$ cat src/rtl/numberle_pkg.sv
// Shared types and constants for the Numberle guessing-game controller.
package numberle_pkg;

    localparam int         DIGIT_W   = 4;
    localparam logic [3:0] BLANK     = 4'hF;
    localparam logic [3:0] LOST_CODE = 4'hE;

    typedef enum logic [2:0] {
        ST_ENTRY    = 3'd0,
        ST_COMPARE  = 3'd1,
        ST_FEEDBACK = 3'd2,
        ST_WON      = 3'd3,
        ST_LOST     = 3'd4
    } state_t;

    // Per-digit feedback triple: {guess high, equal, guess low}.
    function automatic logic [2:0] digit_cmp(input logic [DIGIT_W-1:0] guess_d,
                                             input logic [DIGIT_W-1:0] secret_d);
        return {(guess_d > secret_d), (guess_d == secret_d), (guess_d < secret_d)};
    endfunction

endpackage

$ cat src/rtl/numberle_game_ctrl_if.sv
// Keypad/button inputs and display/feedback outputs of the game controller.
interface numberle_game_ctrl_if #(
    parameter int NUM_DIGITS = 4
);
    logic                    key_valid;
    logic [3:0]              key_val;
    logic                    btn_next;
    logic                    btn_submit;
    logic                    btn_clear;
    logic [4*NUM_DIGITS-1:0] secret;
    logic [NUM_DIGITS-1:0]   anode;
    logic [3:0]              hex_out;
    logic                    dp;
    logic [3*NUM_DIGITS-1:0] led;
    logic [3:0]              tries_used;
    logic                    won;
    logic                    lost;

    modport master (
        output key_valid, key_val, btn_next, btn_submit, btn_clear, secret,
        input  anode, hex_out, dp, led, tries_used, won, lost
    );

    modport slave (
        input  key_valid, key_val, btn_next, btn_submit, btn_clear, secret,
        output anode, hex_out, dp, led, tries_used, won, lost
    );

endinterface

$ cat src/rtl/numberle_scan_mux.sv
// Display multiplexing: dwell counter, position index and active-low anode.
module numberle_scan_mux #(
    parameter int NUM_DIGITS = 4,
    parameter int SCAN_DIV   = 100000,
    localparam int IDX_W     = $clog2(NUM_DIGITS)
) (
    input  logic                  clock,
    input  logic                  reset,
    output logic [IDX_W-1:0]      idx_next,
    output logic [NUM_DIGITS-1:0] anode
);
    localparam int               CNT_W    = $clog2(SCAN_DIV);
    localparam logic [CNT_W-1:0] CNT_LAST = CNT_W'(SCAN_DIV - 1);
    localparam logic [IDX_W-1:0] IDX_LAST = IDX_W'(NUM_DIGITS - 1);

    logic [CNT_W-1:0]      cnt_r;
    logic [CNT_W-1:0]      cnt_nxt_s;
    logic [IDX_W-1:0]      idx_r;
    logic [IDX_W-1:0]      idx_nxt_s;
    logic [NUM_DIGITS-1:0] anode_r;

    // Next dwell count and position; index steps only when the dwell wraps.
    always_comb begin
        cnt_nxt_s = cnt_r;
        idx_nxt_s = idx_r;
        if (cnt_r == CNT_LAST) begin
            cnt_nxt_s = {CNT_W{1'b0}};
            if (idx_r == IDX_LAST) begin
                idx_nxt_s = {IDX_W{1'b0}};
            end else begin
                idx_nxt_s = idx_r + IDX_W'(1);
            end
        end else begin
            cnt_nxt_s = cnt_r + CNT_W'(1);
            idx_nxt_s = idx_r;
        end
    end

    // Anode is registered from the next index so it stays aligned with idx_r.
    always_ff @(posedge clock) begin
        if (reset) begin
            cnt_r   <= {CNT_W{1'b0}};
            idx_r   <= {IDX_W{1'b0}};
            anode_r <= ~NUM_DIGITS'(1);
        end else begin
            cnt_r   <= cnt_nxt_s;
            idx_r   <= idx_nxt_s;
            anode_r <= ~(NUM_DIGITS'(1) << idx_nxt_s);
        end
    end

    assign idx_next = idx_nxt_s;
    assign anode    = anode_r;

endmodule

$ cat src/rtl/numberle_game_ctrl.sv
// Numberle game controller: guess entry, per-digit compare, win/loss tracking
// and registered multiplexed display.
module numberle_game_ctrl #(
    parameter int NUM_DIGITS = 4,
    parameter int MAX_TRIES  = 7,
    parameter int SCAN_DIV   = 100000
) (
    input  logic                clock,
    input  logic                reset,
    numberle_game_ctrl_if.slave bus
);
    import numberle_pkg::*;

    localparam int               IDX_W    = $clog2(NUM_DIGITS);
    localparam int               LED_W    = 3 * NUM_DIGITS;
    localparam logic [3:0]       MAX_T    = 4'(MAX_TRIES);
    localparam logic [IDX_W-1:0] POS_LAST = IDX_W'(NUM_DIGITS - 1);

    state_t                              state_r, state_nxt_s;
    logic [NUM_DIGITS-1:0][DIGIT_W-1:0]  guess_r, guess_nxt_s;
    logic [NUM_DIGITS-1:0][DIGIT_W-1:0]  secret_r, secret_nxt_s;
    logic [IDX_W-1:0]                    cursor_r, cursor_nxt_s;
    logic [3:0]                          tries_r, tries_nxt_s, tries_inc_s;
    logic [LED_W-1:0]                    led_r, led_nxt_s, cmp_led_s;
    logic                                won_r, won_nxt_s, lost_r, lost_nxt_s;
    logic                                all_eq_s, has_blank_s;
    logic [IDX_W-1:0]                    scan_idx_s;
    logic [NUM_DIGITS-1:0]               anode_s;
    logic [3:0]                          hex_r, hex_nxt_s;
    logic                                dp_r, dp_nxt_s;

    numberle_scan_mux #(
        .NUM_DIGITS (NUM_DIGITS),
        .SCAN_DIV   (SCAN_DIV)
    ) u_scan (
        .clock    (clock),
        .reset    (reset),
        .idx_next (scan_idx_s),
        .anode    (anode_s)
    );

    // Digit-wise comparison of the held guess against the live secret.
    always_comb begin
        cmp_led_s   = {LED_W{1'b0}};
        all_eq_s    = 1'b1;
        has_blank_s = 1'b0;
        for (int i = 0; i < NUM_DIGITS; i++) begin
            cmp_led_s[3*i +: 3] = digit_cmp(guess_r[i], bus.secret[4*i +: 4]);
            all_eq_s    = all_eq_s & (guess_r[i] == bus.secret[4*i +: 4]);
            has_blank_s = has_blank_s | (guess_r[i] == BLANK);
        end
        tries_inc_s = tries_r + 4'd1;
    end

    // FSM state register.
    always_ff @(posedge clock) begin
        if (reset) begin
            state_r <= ST_ENTRY;
        end else begin
            state_r <= state_nxt_s;
        end
    end

    // FSM next state; btn_clear overrides everything.
    always_comb begin
        state_nxt_s = state_r;
        if (bus.btn_clear) begin
            state_nxt_s = ST_ENTRY;
        end else begin
            case (state_r)
                ST_ENTRY: begin
                    if (bus.btn_submit && !has_blank_s) begin
                        state_nxt_s = ST_COMPARE;
                    end else begin
                        state_nxt_s = ST_ENTRY;
                    end
                end
                ST_COMPARE: begin
                    if (all_eq_s) begin
                        state_nxt_s = ST_WON;
                    end else if (tries_inc_s == MAX_T) begin
                        state_nxt_s = ST_LOST;
                    end else begin
                        state_nxt_s = ST_FEEDBACK;
                    end
                end
                ST_FEEDBACK: begin
                    if (bus.btn_submit) begin
                        state_nxt_s = ST_ENTRY;
                    end else begin
                        state_nxt_s = ST_FEEDBACK;
                    end
                end
                ST_WON:  state_nxt_s = ST_WON;
                ST_LOST: state_nxt_s = ST_LOST;
                default: state_nxt_s = ST_ENTRY;
            endcase
        end
    end

    // FSM outputs: next values of the game datapath.
    always_comb begin
        guess_nxt_s  = guess_r;
        secret_nxt_s = secret_r;
        cursor_nxt_s = cursor_r;
        tries_nxt_s  = tries_r;
        led_nxt_s    = led_r;
        won_nxt_s    = won_r;
        lost_nxt_s   = lost_r;
        if (bus.btn_clear) begin
            guess_nxt_s  = {NUM_DIGITS{BLANK}};
            cursor_nxt_s = {IDX_W{1'b0}};
            tries_nxt_s  = 4'd0;
            led_nxt_s    = {LED_W{1'b0}};
            won_nxt_s    = 1'b0;
            lost_nxt_s   = 1'b0;
        end else begin
            case (state_r)
                ST_ENTRY: begin
                    // Write lands at the current cursor before it advances.
                    if (bus.key_valid && (bus.key_val <= 4'd9)) begin
                        guess_nxt_s[cursor_r] = bus.key_val;
                    end else begin
                        guess_nxt_s = guess_r;
                    end
                    if (bus.btn_next) begin
                        cursor_nxt_s = (cursor_r == POS_LAST) ? {IDX_W{1'b0}}
                                                              : cursor_r + IDX_W'(1);
                    end else begin
                        cursor_nxt_s = cursor_r;
                    end
                end
                ST_COMPARE: begin
                    tries_nxt_s  = tries_inc_s;
                    secret_nxt_s = bus.secret;
                    led_nxt_s    = all_eq_s ? {LED_W{1'b1}} : cmp_led_s;
                    won_nxt_s    = all_eq_s;
                    lost_nxt_s   = !all_eq_s && (tries_inc_s == MAX_T);
                end
                ST_FEEDBACK: begin
                    if (bus.btn_submit) begin
                        guess_nxt_s  = {NUM_DIGITS{BLANK}};
                        cursor_nxt_s = {IDX_W{1'b0}};
                    end else begin
                        guess_nxt_s  = guess_r;
                        cursor_nxt_s = cursor_r;
                    end
                end
                default: begin
                    guess_nxt_s = guess_r;
                end
            endcase
        end
    end

    // Game datapath registers.
    always_ff @(posedge clock) begin
        if (reset) begin
            guess_r  <= {NUM_DIGITS{BLANK}};
            secret_r <= {NUM_DIGITS{BLANK}};
            cursor_r <= {IDX_W{1'b0}};
            tries_r  <= 4'd0;
            led_r    <= {LED_W{1'b0}};
            won_r    <= 1'b0;
            lost_r   <= 1'b0;
        end else begin
            guess_r  <= guess_nxt_s;
            secret_r <= secret_nxt_s;
            cursor_r <= cursor_nxt_s;
            tries_r  <= tries_nxt_s;
            led_r    <= led_nxt_s;
            won_r    <= won_nxt_s;
            lost_r   <= lost_nxt_s;
        end
    end

    // Display content for the position that the anode is about to enable.
    always_comb begin
        hex_nxt_s = BLANK;
        dp_nxt_s  = 1'b1;
        case (state_r)
            ST_ENTRY, ST_COMPARE: begin
                hex_nxt_s = guess_r[scan_idx_s];
                dp_nxt_s  = (scan_idx_s == cursor_r) ? 1'b0 : 1'b1;
            end
            ST_FEEDBACK: begin
                hex_nxt_s = (scan_idx_s == {IDX_W{1'b0}}) ? (MAX_T - tries_r) : BLANK;
            end
            ST_WON:  hex_nxt_s = secret_r[scan_idx_s];
            ST_LOST: hex_nxt_s = LOST_CODE;
            default: hex_nxt_s = BLANK;
        endcase
    end

    // Display registers; reset shows a blank position 0 with the cursor dot.
    always_ff @(posedge clock) begin
        if (reset) begin
            hex_r <= BLANK;
            dp_r  <= 1'b0;
        end else begin
            hex_r <= hex_nxt_s;
            dp_r  <= dp_nxt_s;
        end
    end

    assign bus.anode      = anode_s;
    assign bus.hex_out    = hex_r;
    assign bus.dp         = dp_r;
    assign bus.led        = led_r;
    assign bus.tries_used = tries_r;
    assign bus.won        = won_r;
    assign bus.lost       = lost_r;

endmodule

$ cat src/flat_wrapper.sv
// flat-port wrapper written by rule: the top's interface ports become plain ports
module numberle_game_ctrl_flat import numberle_pkg::*;
#(
    parameter int NUM_DIGITS = 4,
    parameter int MAX_TRIES  = 7,
    parameter int SCAN_DIV   = 100000
)
  (clock, reset, bus_key_valid, bus_key_val, bus_btn_next, bus_btn_submit, bus_btn_clear, bus_secret, bus_anode, bus_hex_out, bus_dp, bus_led, bus_tries_used, bus_won, bus_lost);
  numberle_game_ctrl_if #(.NUM_DIGITS(NUM_DIGITS)) bus_i ();
  input  logic clock;
  input  logic reset;
  input wire logic [$bits(bus_i.key_valid)-1:0] bus_key_valid;
  input wire logic [$bits(bus_i.key_val)-1:0] bus_key_val;
  input wire logic [$bits(bus_i.btn_next)-1:0] bus_btn_next;
  input wire logic [$bits(bus_i.btn_submit)-1:0] bus_btn_submit;
  input wire logic [$bits(bus_i.btn_clear)-1:0] bus_btn_clear;
  input wire logic [$bits(bus_i.secret)-1:0] bus_secret;
  output wire logic [$bits(bus_i.anode)-1:0] bus_anode;
  output wire logic [$bits(bus_i.hex_out)-1:0] bus_hex_out;
  output wire logic [$bits(bus_i.dp)-1:0] bus_dp;
  output wire logic [$bits(bus_i.led)-1:0] bus_led;
  output wire logic [$bits(bus_i.tries_used)-1:0] bus_tries_used;
  output wire logic [$bits(bus_i.won)-1:0] bus_won;
  output wire logic [$bits(bus_i.lost)-1:0] bus_lost;
  assign bus_i.key_valid = bus_key_valid;
  assign bus_i.key_val = bus_key_val;
  assign bus_i.btn_next = bus_btn_next;
  assign bus_i.btn_submit = bus_btn_submit;
  assign bus_i.btn_clear = bus_btn_clear;
  assign bus_i.secret = bus_secret;
  assign bus_anode = bus_i.anode;
  assign bus_hex_out = bus_i.hex_out;
  assign bus_dp = bus_i.dp;
  assign bus_led = bus_i.led;
  assign bus_tries_used = bus_i.tries_used;
  assign bus_won = bus_i.won;
  assign bus_lost = bus_i.lost;
  numberle_game_ctrl #(.NUM_DIGITS(NUM_DIGITS), .MAX_TRIES(MAX_TRIES), .SCAN_DIV(SCAN_DIV)) u_core (.clock(clock), .reset(reset), .bus(bus_i));
endmodule
$ cat config.mk
export PLATFORM = asap7
export DESIGN_NAME = numberle_game_ctrl_flat
export DESIGN_NICKNAME = d
export VERILOG_FILES = /design/src/rtl/numberle_pkg.sv /design/src/rtl/numberle_game_ctrl_if.sv /design/src/rtl/numberle_scan_mux.sv /design/src/rtl/numberle_game_ctrl.sv /design/src/flat_wrapper.sv
export SDC_FILE = /design/constraint.sdc
export NUM_CORES = 1
export LEC_CHECK = 0
export ABC_AREA = 1
export BUFFER_PORTS_ARGS = -buffer_cell BUFx4_ASAP7_75t_R
export CAP_MARGIN = 25
export CELL_PAD_IN_SITES_DETAIL_PLACEMENT = 2
export CELL_PAD_IN_SITES_GLOBAL_PLACEMENT = 2
export CORE_ASPECT_RATIO = 0.8
export CORE_MARGIN = 1.5
export CORE_UTILIZATION = 35
export CORNER = TC
export CTS_BUF_LIST = BUFx16f_ASAP7_75t_R
export CTS_CLUSTER_SIZE = 28
export DETAILED_ROUTE_END_ITERATION = 8
export GPL_TIMING_DRIVEN = 1
export PLACE_DENSITY = 0.81
export SYNTH_ARGS = -nofsm -noshare
export SYNTH_HDL_FRONTEND = slang
export SYNTH_SLANG_ARGS = --single-unit
$ cat constraint.sdc
# times in ps, capacitances in fF
create_clock -name clock -period 580 [get_ports clock]
set_clock_uncertainty 5 [all_clocks]
set_input_delay 87 -clock clock [delete_from_list [all_inputs] [get_ports clock]]
set_output_delay 87 -clock clock [all_outputs]
set_load 2 [all_outputs]
==> flow_summary.ini, run 1 <==
[outcome]
outcome = finished clean

[pwr]
p_per_area_nw_per_um2 = 5100
power_frac_seq_pct = 40.9
comb_power_share_pct = 6.1
switching_share_pct = 22.52
vdd_drop_max_mv = 2.517
total_power_mw = 0.4255
internal_power_mw = 0.3296
p_leak_nw = 84.31
power_switching_mw = 0.09583
clkPwrFrac_pct = 52.9

[final_layout]
synthToLayoutAreaGrowth_pct = 14.85
final_nets = 687
stdcell_area_um2 = 83.43
multiInputGateArea_um2 = 41.80
seqCellArea_um2 = 24.20
n_antenna_cell = 0
fin_util_pct = 40.85
final_cells = 760
drive_gt1_share_pct = 23.57
n_fill_cell = 1248

[floorplanning]
die_area_um2 = 303.5
die_y_um = 15.89
rows = 47
die_x_um = 19.11
core-area_um2 = 204.2
ioPinCount = 53
floorplan.initialDensity_pct = 35.57

[global_route]
grt_overflow = 0
grt_use_total_pct = 6.988
grt_pass1_wl_mm = 2.705
grt_pass1_vias = 5126
grt_max_degree = 28

[placed_design]
place_inst = 744
preCtsSetupSlack_ps = 185.8
portBuffers = 52
dpl.hpwl_mm = 1.355
place_area_um2 = 79.18
place_congestion = 0.5574

[setup_path]
cp_slowest_cell = XOR2x2
crit_buf_inv = 0
crit_arrival_ps = 421
crit_type = reg2reg
critPathLaunchType = flip-flop
cp_max_fo = 18
crit_chain = NOR2x2, NAND2x2, NOR2x2, NAND2x2, NOR2x2, XOR2x2, XOR2x2, AND2x2, AOI21x1
cpPeakStageDelay_ps = 91
r2r_end = u_core.bus.dp$_SDFF_PP0_
critPathTopFamily = simple AND/OR/NAND/NOR gates
critPathMostFrequentCell = NOR2x2
r2r_slack_ps = 187
reg2reg_from = u_core.u_scan.cnt_r[0]$_SDFF_PP0_
critPathRequiredTime_ps = 608
worstRegToRegCells = 9
crit_path_end_kind = flip-flop

[clock_network]
root_buffer = BUFx16f
clkLatencyLatePin_ps = 53
clk_pin_slew_ps = 12
ctsHtreeMaxLevel = 3
post-cts-setup-buffers = 0
cts_tree = built
cts_buffers = 9
holdBufCountCts = 0
post_cts_resized = 0
clock_sinks = 83
clock_path_buffers = 2

[yosys]
syn-cell-area_um2 = 72.64
yosys_warnings = 1
synth_top_area_cell = DFFHQNx1
synth_fp_nets = 643
synthTopCellsByArea = DFFHQNx1 33%, AOI21x1 6.4%, NAND3x1 6.4%
syn_avg_cell_area_um2 = 0.1177
synth_top_area_share_pct = 33.32
ys_seq_area_share_pct = 33.32
syn_inst = 617
ys_ff_latch = 83
synth.distinct_cells = 28

[timing]
finalCriticalPeriod_ps = 393.2
tns_ps = 0
maxSlewViolCount = 0
setup_violations = 0
rsz0062_at_grt = false
fmax_ghz = 2.543
fin_ws_ps = 186.8
worst_pin_slew_ps = 223.8
period_share_pct = 67.80
final-hold-violation-count = 0
slew_headroom_pct = 30.05
hold_slack_ps = 53.72

[detailed_routing]
drc = 0
viasPerCell = 6.793
drt-initial-drc-count = 107
ant_nets = 0
drt_wl_total_mm = 1.702
via_count = 5163
m4_length_um = 84
drt-m2-wl_um = 795
m3_length_um = 782
drt_pass1_iterations = 3
avgRoutedWirePerCell_um = 2.239

[worst_hold_path]
whs_path_depth = 1
min-delay-start = u_core.u_scan.idx_r[1]$_SDFF_PP0_
whs_endpoint = u_core.u_scan.anode[1]$_SDFF_PP1_
hold_class = reg2reg

[job]
maxCapViolations = 0
[worst reg2reg max path: stages, from the launching register on]
cell,delay [ps]
DFFHQNx1,68
NOR2x2,29
NAND2x2,28
NOR2x2,20
NAND2x2,16
NOR2x2,46
XOR2x2,92
XOR2x2,42
AND2x2,20
AOI21x1,11
[Yosys cell counts (all sizes together)]
master,number
INV,109
DFFHQN,83
NOR2,51
NAND2,50
AND3,48
AND2,44
AOI21,40
OAI21,34
OR3,34
NAND3,30
AO21,28
BUF,22
OA21,8
XOR2,8
OR2,6
OR4,5
AOI22,4
OA211,4
MAJ,3
NOR3,3
AND4,2
AO22,1
[sequential cells by signal (all words and copies together), names as in the netlist]
signal,cells
u_core.u_scan.cnt_r,17
u_core.bus.hex_out,4
u_core.u_scan.anode,4
u_core.guess_r,16
u_core.bus.tries_used,4
u_core.secret_r,16
u_core.bus.dp,1
u_core.bus.lost,1
u_core.u_scan.idx_r,2
u_core.bus.led,12
u_core.bus.won,1
u_core.cursor_r,2
u_core.state_r,3
[final cells by class]
cell class	count	area share (%)
well taps	94	3.286
clock inverters	4	0.4719
clock buffers	12	4.614
flip-flops and latches	83	29.01
multi-input cells	403	50.10
inverters	109	5.767
repair buffers	55	6.746
[routing by layer]
metal	global-route usage, %	part of all wire, %	up-vias
M1	-	-	2070
M2	16.99	47	2883
M3	13.40	46	175
M4	2.136	4.9	35
M5	1.321	2.3	0
M6	0	0	0
M7	0	0	-
[cells in the final DEF, fill, tap and decap left out]
cell,count
DFFHQNx1,83
AND4x1,2
AOI22x1,4
XOR2x2,8
NOR2x2,5
BUFx3,2
BUFx6f,1
AOI21x1,40
OR3x1,34
AO22x1,1
INVx1,106
BUFx16f,12
NAND3x1,29
OR4x1,5
OA21x2,8
INVx5,1
NAND2x2,4
NAND3x2,1
AND2x2,44
OR2x2,6
BUFx4,52
AND3x1,48
AO21x1,28
MAJx2,3
INVx6,2
OA211x2,4
OAI21x1,34
NOR2x1,46
NOR3x1,3
NAND2x1,46
INVx2,4
[how the worst max path moves through the flow]
stage,start,to,slack [ps],depth (start not counted)
floorplan,u_core.u_scan.cnt_r[0]$_SDFF_PP0_,u_core.bus.hex_out[3]$_SDFF_PP1_,260,10
global placement,u_core.u_scan.cnt_r[11]$_SDFF_PP0_,u_core.bus.dp$_SDFF_PP0_,196,10
detailed placement,u_core.u_scan.cnt_r[0]$_SDFF_PP0_,u_core.bus.dp$_SDFF_PP0_,186,9
CTS,u_core.u_scan.cnt_r[0]$_SDFF_PP0_,u_core.bus.dp$_SDFF_PP0_,187,9
global route,u_core.u_scan.cnt_r[0]$_SDFF_PP0_,u_core.bus.dp$_SDFF_PP0_,173,9
finish,u_core.u_scan.cnt_r[0]$_SDFF_PP0_,u_core.bus.dp$_SDFF_PP0_,187,9
[power groups by stage]
stage	sequential, mW	combinational (mW)	clock (mW)
6_report	0.174	0.0260	0.225
5_1_grt	0.174	0.0274	0.233
4_1_cts	0.174	0.0261	0.227
3_5_place_dp	0.179	0.0260	0
3_3_place_gp	0.179	0.0255	0
2_1_floorplan	0.178	0.0175	0
[cell families (layout without fill, tap and decap cells)]
| family | count (synthesis) | after routing | share of synthesized area [%] |
|---|---|---|---|
| flip-flops | 83 | 83 | 33.32 |
| adder cells (fa/ha/maj) | 3 | 3 | 0.5420 |
| XOR/XNOR | 8 | 8 | 1.766 |
| AND/OR/NAND/NOR | 273 | 273 | 37.23 |
| buffers and inverters | 131 | 180 | 9.133 |
| AO/OA/AOI/OAI | 119 | 119 | 18.00 |
(Power assumes the default switching activity.)
==> inputs of run 2 (changes only) <==
--- a/config.mk
+++ b/config.mk
@@ -18,7 +18,7 @@
 export CTS_CLUSTER_SIZE = 28
 export DETAILED_ROUTE_END_ITERATION = 8
 export GPL_TIMING_DRIVEN = 1
-export PLACE_DENSITY = 0.81
+export PLACE_DENSITY = 0.84
 export SYNTH_ARGS = -nofsm -noshare
 export SYNTH_HDL_FRONTEND = slang
 export SYNTH_SLANG_ARGS = --single-unit
==> constraint.sdc (replaced) <==
# times in ps, capacitances in fF
create_clock -name clock -period 340 [get_ports clock]
set_clock_uncertainty 5 [all_clocks]
set_input_delay 51 -clock clock [delete_from_list [all_inputs] [get_ports clock]]
set_output_delay 51 -clock clock [all_outputs]
set_load 2 [all_outputs]
==> run 2 against run 1 <==
  * Final cell count up 2.4%
  * Die area did not move
  * Via count increased by 1.8%
  * Global-route usage grew 0.32 points
  * Setup slack lost 170 ps
  * Combinational power increased by 78%
  * Clock power up 55%
  * Non-clock buffer count is 19 higher
  * Routed wire length up 6.0%
  * Register-to-register slack lost 170 ps
  * Fmax is 22% higher
  * Largest cell class unchanged
  * Largest power group unchanged
  * Highest routed layer unchanged
==> flow_summary.ini, run 2 (synthesis gave the netlist of run 1 again) <==
[outcome]
outcome = finished clean

[timing]
fmax_ghz = 3.114
slew_headroom_pct = 58.62
worst_pin_slew_ps = 132.4
maxSlewViolCount = 0
period_share_pct = 94.45
rsz0062_at_grt = false
final-hold-violation-count = 0
setup_violations = 0
finalCriticalPeriod_ps = 321.1
fin_ws_ps = 18.87
tns_ps = 0

[detailed_routing]
drt_pass1_iterations = 3
drt-initial-drc-count = 65
via_count = 5256
ant_nets = 0
drt_wl_total_mm = 1.804
viasPerCell = 6.756
drc = 0
avgRoutedWirePerCell_um = 2.319

[placed_design]
preCtsSetupSlack_ps = 10.62
place_congestion = 0.5651
portBuffers = 52
dpl.hpwl_mm = 1.428

[final_layout]
drive_gt1_share_pct = 25.44
synthToLayoutAreaGrowth_pct = 16.64
n_antenna_cell = 0
final_cell_mix = 107 x INVx1, 83 x DFFHQNx1, 52 x BUFx4, 48 x AND3x1
final_nets = 706
layout_commonest_cell = INVx1
largest-register = u_core.u_scan.cnt_r
largest_register_ffs = 17
top_regs = u_core.u_scan.cnt_r: 17 flops, u_core.guess_r: 16 flops, u_core.secret_r: 16 flops

[setup_path]
cp_max_fo = 13
crit_type = reg2reg
critPathRequiredTime_ps = 377
critPathLaunchType = flip-flop
crit_path_end_kind = flip-flop
crit_arrival_ps = 358

[pwr]
vdd_drop_max_mv = 4.153
p_per_area_nw_per_um2 = 8172
p_leak_nw = 87.28

[clock_network]
clkLatencyLatePin_ps = 50
root_buffer = BUFx16f
cts_tree = built
holdBufCountCts = 0
ctsHtreeMaxLevel = 3
clock_sinks = 83
post_cts_resized = 0
clock_path_buffers = 2
post-cts-setup-buffers = 0
cts_buffers = 9
clk_pin_slew_ps = 11

[floorplanning]
die_y_um = 15.89
ioPinCount = 53
core-area_um2 = 204.2
die_area_um2 = 303.5
rows = 47
floorplan.initialDensity_pct = 35.57
die_x_um = 19.11

[global_route]
grt_use_total_pct = 7.306
grt_pass1_vias = 5270
grt_overflow = 0
grt_max_degree = 23
grt_pass1_wl_mm = 2.789

[worst_hold_path]
hold_class = in2reg

[job]
maxCapViolations = 0
[run 2: cell count changes in the layout (fill, tap and decap cells not counted), sizes merged]
cell  delta
BUF     +18
[run 2: final timing paths]
check / slack, ps / depth (start not counted) / start / end
max: 19 / 6 / u_core.state_r[0]$_SDFF_PP0_ / u_core.bus.led[10]$_SDFFE_PP0P_
min: 34 / 2 / reset / u_core.bus.dp$_SDFF_PP0_
min reg2reg: 55 / 1 / u_core.u_scan.idx_r[1]$_SDFF_PP0_ / u_core.u_scan.anode[1]$_SDFF_PP1_
max reg2reg: 19 / 6 / u_core.state_r[0]$_SDFF_PP0_ / u_core.bus.led[10]$_SDFFE_PP0P_
[run 2: area by class of cell]
type / count / area, um2
multi-input cells: 403 / 41.80
flip-flops and latches: 83 / 24.20
inverters: 109 / 4.811
clock buffers: 11 / 3.528
well taps: 94 / 2.741
fillers: 1274 / 119.5
clock inverters: 4 / 0.2333
repair buffers: 74 / 7.407
[run 2: critical path, cell delays in order, from the launching register on]
cell,delay [ps]
DFFHQNx1,58
INVx1,29
AND3x1,84
INVx1,63
NOR2x1,28
INVx1,11
OA211x2,35
[run 2: through the flow]
step	cell area, um2	hold slack [ps]	cells	util, %	power (mW)
floorplan	72.64	50.79	617	-	0.3340
global placement	80.70	56.43	760	39.52	0.3495
detailed placement	80.70	55.84	760	39.52	0.3505
CTS	84.46	34.17	775	41.36	0.6957
global route	84.72	31.68	778	41.49	0.7073
finish	84.72	33.96	778	41.49	0.6923
[run 2: power breakdown]
group	internal (mW)	leakage (nW)	switching, mW
combinational	0.0213	63.5	0.0249
clock	0.224	5.83	0.124
sequential	0.294	17.9	0.00319
[run 2: metal layers]
| layer | routed length [um] | GRT usage, % | up-vias |
|---|---|---|---|
| M1 | - | - | 2108 |
| M2 | 803 | 17.64 | 2923 |
| M3 | 832 | 14.15 | 189 |
| M4 | 125 | 2.315 | 36 |
| M5 | 43 | 1.281 | 0 |
| M6 | 0 | 0 | 0 |
| M7 | 0 | 0 | - |
==> inputs of run 3 (changes only) <==
--- a/config.mk
+++ b/config.mk
@@ -5,7 +5,7 @@
 export SDC_FILE = /design/constraint.sdc
 export NUM_CORES = 1
 export LEC_CHECK = 0
-export ABC_AREA = 1
+export ABC_AREA = 0
 export BUFFER_PORTS_ARGS = -buffer_cell BUFx4_ASAP7_75t_R
 export CAP_MARGIN = 25
 export CELL_PAD_IN_SITES_DETAIL_PLACEMENT = 2
@@ -18,7 +18,8 @@
 export CTS_CLUSTER_SIZE = 28
 export DETAILED_ROUTE_END_ITERATION = 8
 export GPL_TIMING_DRIVEN = 1
-export PLACE_DENSITY = 0.84
+export PLACE_DENSITY = 0.83
+export RECOVER_POWER = 100
 export SYNTH_ARGS = -nofsm -noshare
 export SYNTH_HDL_FRONTEND = slang
 export SYNTH_SLANG_ARGS = --single-unit
==> run 3 against run 2 <==
  * The run now ends with setup timing unresolved
  * Synthesized cell count shrank 17%
  * Utilization grew 2.2 points
  * Sequential share of layout area grew 2.1 points
  * Fmax shrank 11%
  * Non-clock buffer count grew 27
  * Critical path depth grew 2
  * Total power shrank 4.3%
  * Register-to-register slack lost 38 ps
  * Critical path type unchanged
  * Largest cell class unchanged
  * Highest routed layer unchanged
==> flow_summary.ini, run 3 <==
[yosys]
synth_top_area_cell = DFFHQNx1
ys_async_sr_fraction_pct = 0
synth_top_area_share_pct = 37.36
netlist_top_cells_count = 83 x DFFHQNx1, 54 x AO21x1, 52 x NAND2x1, 51 x INVx1, 38 x AND2x2
ys.flop_type = DFFHQNx1
synth_fp_nets = 539
ys_seq_area_share_pct = 37.36
syn-cell-area_um2 = 64.78
yosys_warnings = 1
syn_avg_cell_area_um2 = 0.1263
ys_ff_latch = 83
synth.distinct_cells = 28
yosysMostFrequentCell = DFFHQNx1
synthTopCellsByArea = DFFHQNx1 37%, AO21x1 7.3%, NAND2x1 7.0%
syn_inst = 513

[placed_design]
place_congestion = 0.5504
preCtsSetupSlack_ps = -24.15
place_area_um2 = 74.69
dpl.hpwl_mm = 1.311
portBuffers = 52

[detailed_routing]
via_count = 4816
drc = 0
viasPerCell = 6.949
drt_pass1_iterations = 2
ant_nets = 0
avgRoutedWirePerCell_um = 2.378
drt_wl_total_mm = 1.648
drt-initial-drc-count = 84

[timing]
period_share_pct = 105.6
fmax_ghz = 2.785
finalCriticalPeriod_ps = 359.0
final-hold-violation-count = 0
worst_pin_slew_ps = 135.9
fin_ws_ps = -19.01
setup_violations = 6
hold_slack_ps = 46.61
slew_headroom_pct = 57.54
rsz0062_at_grt = true
maxSlewViolCount = 0

[pwr]
power_switching_mw = 0.1415
switching_share_pct = 21.37
vdd_drop_max_mv = 4.565
comb_power_share_pct = 6.1
internal_power_mw = 0.5206
p_leak_nw = 87.46
p_per_area_nw_per_um2 = 8404
clkPwrFrac_pct = 49.3
power_frac_seq_pct = 44.7

[floorplanning]
die_x_um = 18.21
rows = 44
die_area_um2 = 276.2
die_y_um = 15.17
ioPinCount = 53
floorplan.initialDensity_pct = 35.94
core-area_um2 = 180.3

[setup_path]
crit_type = reg2reg
critPathRequiredTime_ps = 369
critPathLaunchType = flip-flop
crit_path_end_kind = flip-flop
crit_arrival_ps = 388
cp_max_fo = 7

[global_route]
grt_use_total_pct = 7.339
grt_pass1_wl_mm = 2.536
grt_overflow = 0
grt_max_degree = 33
grt_pass1_vias = 4777

[outcome]
outcome = finished, violations left
violations = setup timing

[clock_network]
cts_buffers = 9
cts_tree = built
clkLatencyLatePin_ps = 48
holdBufCountCts = 0
clock_path_buffers = 2
ctsHtreeMaxLevel = 3
clock_sinks = 83
clk_pin_slew_ps = 11
root_buffer = BUFx16f

[final_layout]
n_antenna_cell = 0
final_cell_mix = 83 x DFFHQNx1, 54 x AO21x1, 53 x INVx1, 52 x BUFx4, 51 x NAND2x1
n_fill_cell = 1123
final_nets = 626
synthToLayoutAreaGrowth_pct = 21.65
stdcell_area_um2 = 78.80
drive_gt1_share_pct = 41.98
layout_commonest_cell = DFFHQNx1
largest-register = u_core.u_scan.cnt_r
top_regs = u_core.u_scan.cnt_r: 17 flops, u_core.guess_r: 16 flops, u_core.secret_r: 16 flops
largest_register_ffs = 17

[worst_hold_path]
hold_class = in2reg

[job]
maxCapViolations = 0
-- run 3: cell types whose count changed after synthesis, sizes merged, moves of 25 or more --
| cell | change |
|---|---|
| NOR2 | -41 |
| AOI21 | -38 |
| INV | -58 |
| NAND3 | -30 |
| AO21 | +26 |
| AND3 | -30 |
| OAI21 | -25 |
-- run 3: critical path, stage by stage, from the launching register on --
cell,delay (ps)
DFFHQNx1,52
OR5x1,54
OR5x1,58
BUFx3,32
OR4x1,47
NAND2x1,22
AO32x1,26
OA211x2,27
OR5x1,20
-- run 3: stage by stage --
step	power [mW]	utilization, %	instances	TNS [ps]
finish	0.6622	43.72	693	-79.70
CTS	0.6659	43.54	691	-96.26
detailed placement	0.3430	41.43	673	-101.6
floorplan	0.3254	-	513	-248.0
global placement	0.3423	41.43	673	-59.53
global route	0.6760	43.72	693	-118.0
-- run 3: timing repair --
item                       in CTS  in global routing
setup endpoints to repair       6                 13
pin swaps                      14                 15
gates resized for setup         1                  1
setup buffers                   2                  1
cloned                          0                  1
hold endpoints to repair        0                  0
-- run 3: worst paths after layout --
kind,cells past startpoint,from,slack [ps],endpoint
min,3,bus_btn_clear,47,u_core.state_r[1]$_SDFF_PP0_
min reg2reg,1,u_core.bus.led[2]$_SDFFE_PP0P_,58,u_core.bus.led[2]$_SDFFE_PP0P_
max reg2reg,8,u_core.u_scan.cnt_r[4]$_SDFF_PP0_,-19,u_core.bus.hex_out[1]$_SDFF_PP1_
max,8,u_core.u_scan.cnt_r[4]$_SDFF_PP0_,-19,u_core.bus.hex_out[1]$_SDFF_PP1_
-- run 3: per-layer routing --
metal | vias to the layer above | GRT usage, % | wire [um]
M3 | 216 | 13.87 | 751
M2 | 2672 | 18.06 | 721
M6 | 0 | 0 | 0
M1 | 1895 | - | -
M4 | 33 | 2.185 | 143
M7 | - | 0 | 0
M5 | 0 | 1.531 | 32
-- run 3: power groups by stage --
stage               sequential, mW  clock (mW)  combinational (mW)
global placement             0.303           0              0.0397
floorplan                    0.303           0              0.0222
finish                       0.296       0.326              0.0403
CTS                          0.296       0.330              0.0405
global route                 0.295       0.339              0.0421
detailed placement           0.303           0              0.0404
-- run 3: cell type report --
class                           count  area [um2]  area share (%)
Tap cell                           88       2.566           3.256
Sequential cell                    83       24.20           30.71
Clock buffer                       10       3.208           4.070
Inverter                           51       2.231           2.831
Timing Repair Buffer              101       9.594           12.17
Clock inverter                      6      0.3499          0.4440
Multi-Input combinational cell    354       36.65           46.51
-- run 3: kinds of logic after synthesis --
| family | count (synthesis) | share of synthesized area [%] |
|---|---|---|
| compound gates | 112 | 18.28 |
| xor+xnor | 31 | 7.720 |
| fa+ha+maj | 11 | 2.228 |
| buf+inv | 77 | 6.595 |
| flops | 83 | 37.36 |
| simple gates | 199 | 27.82 |
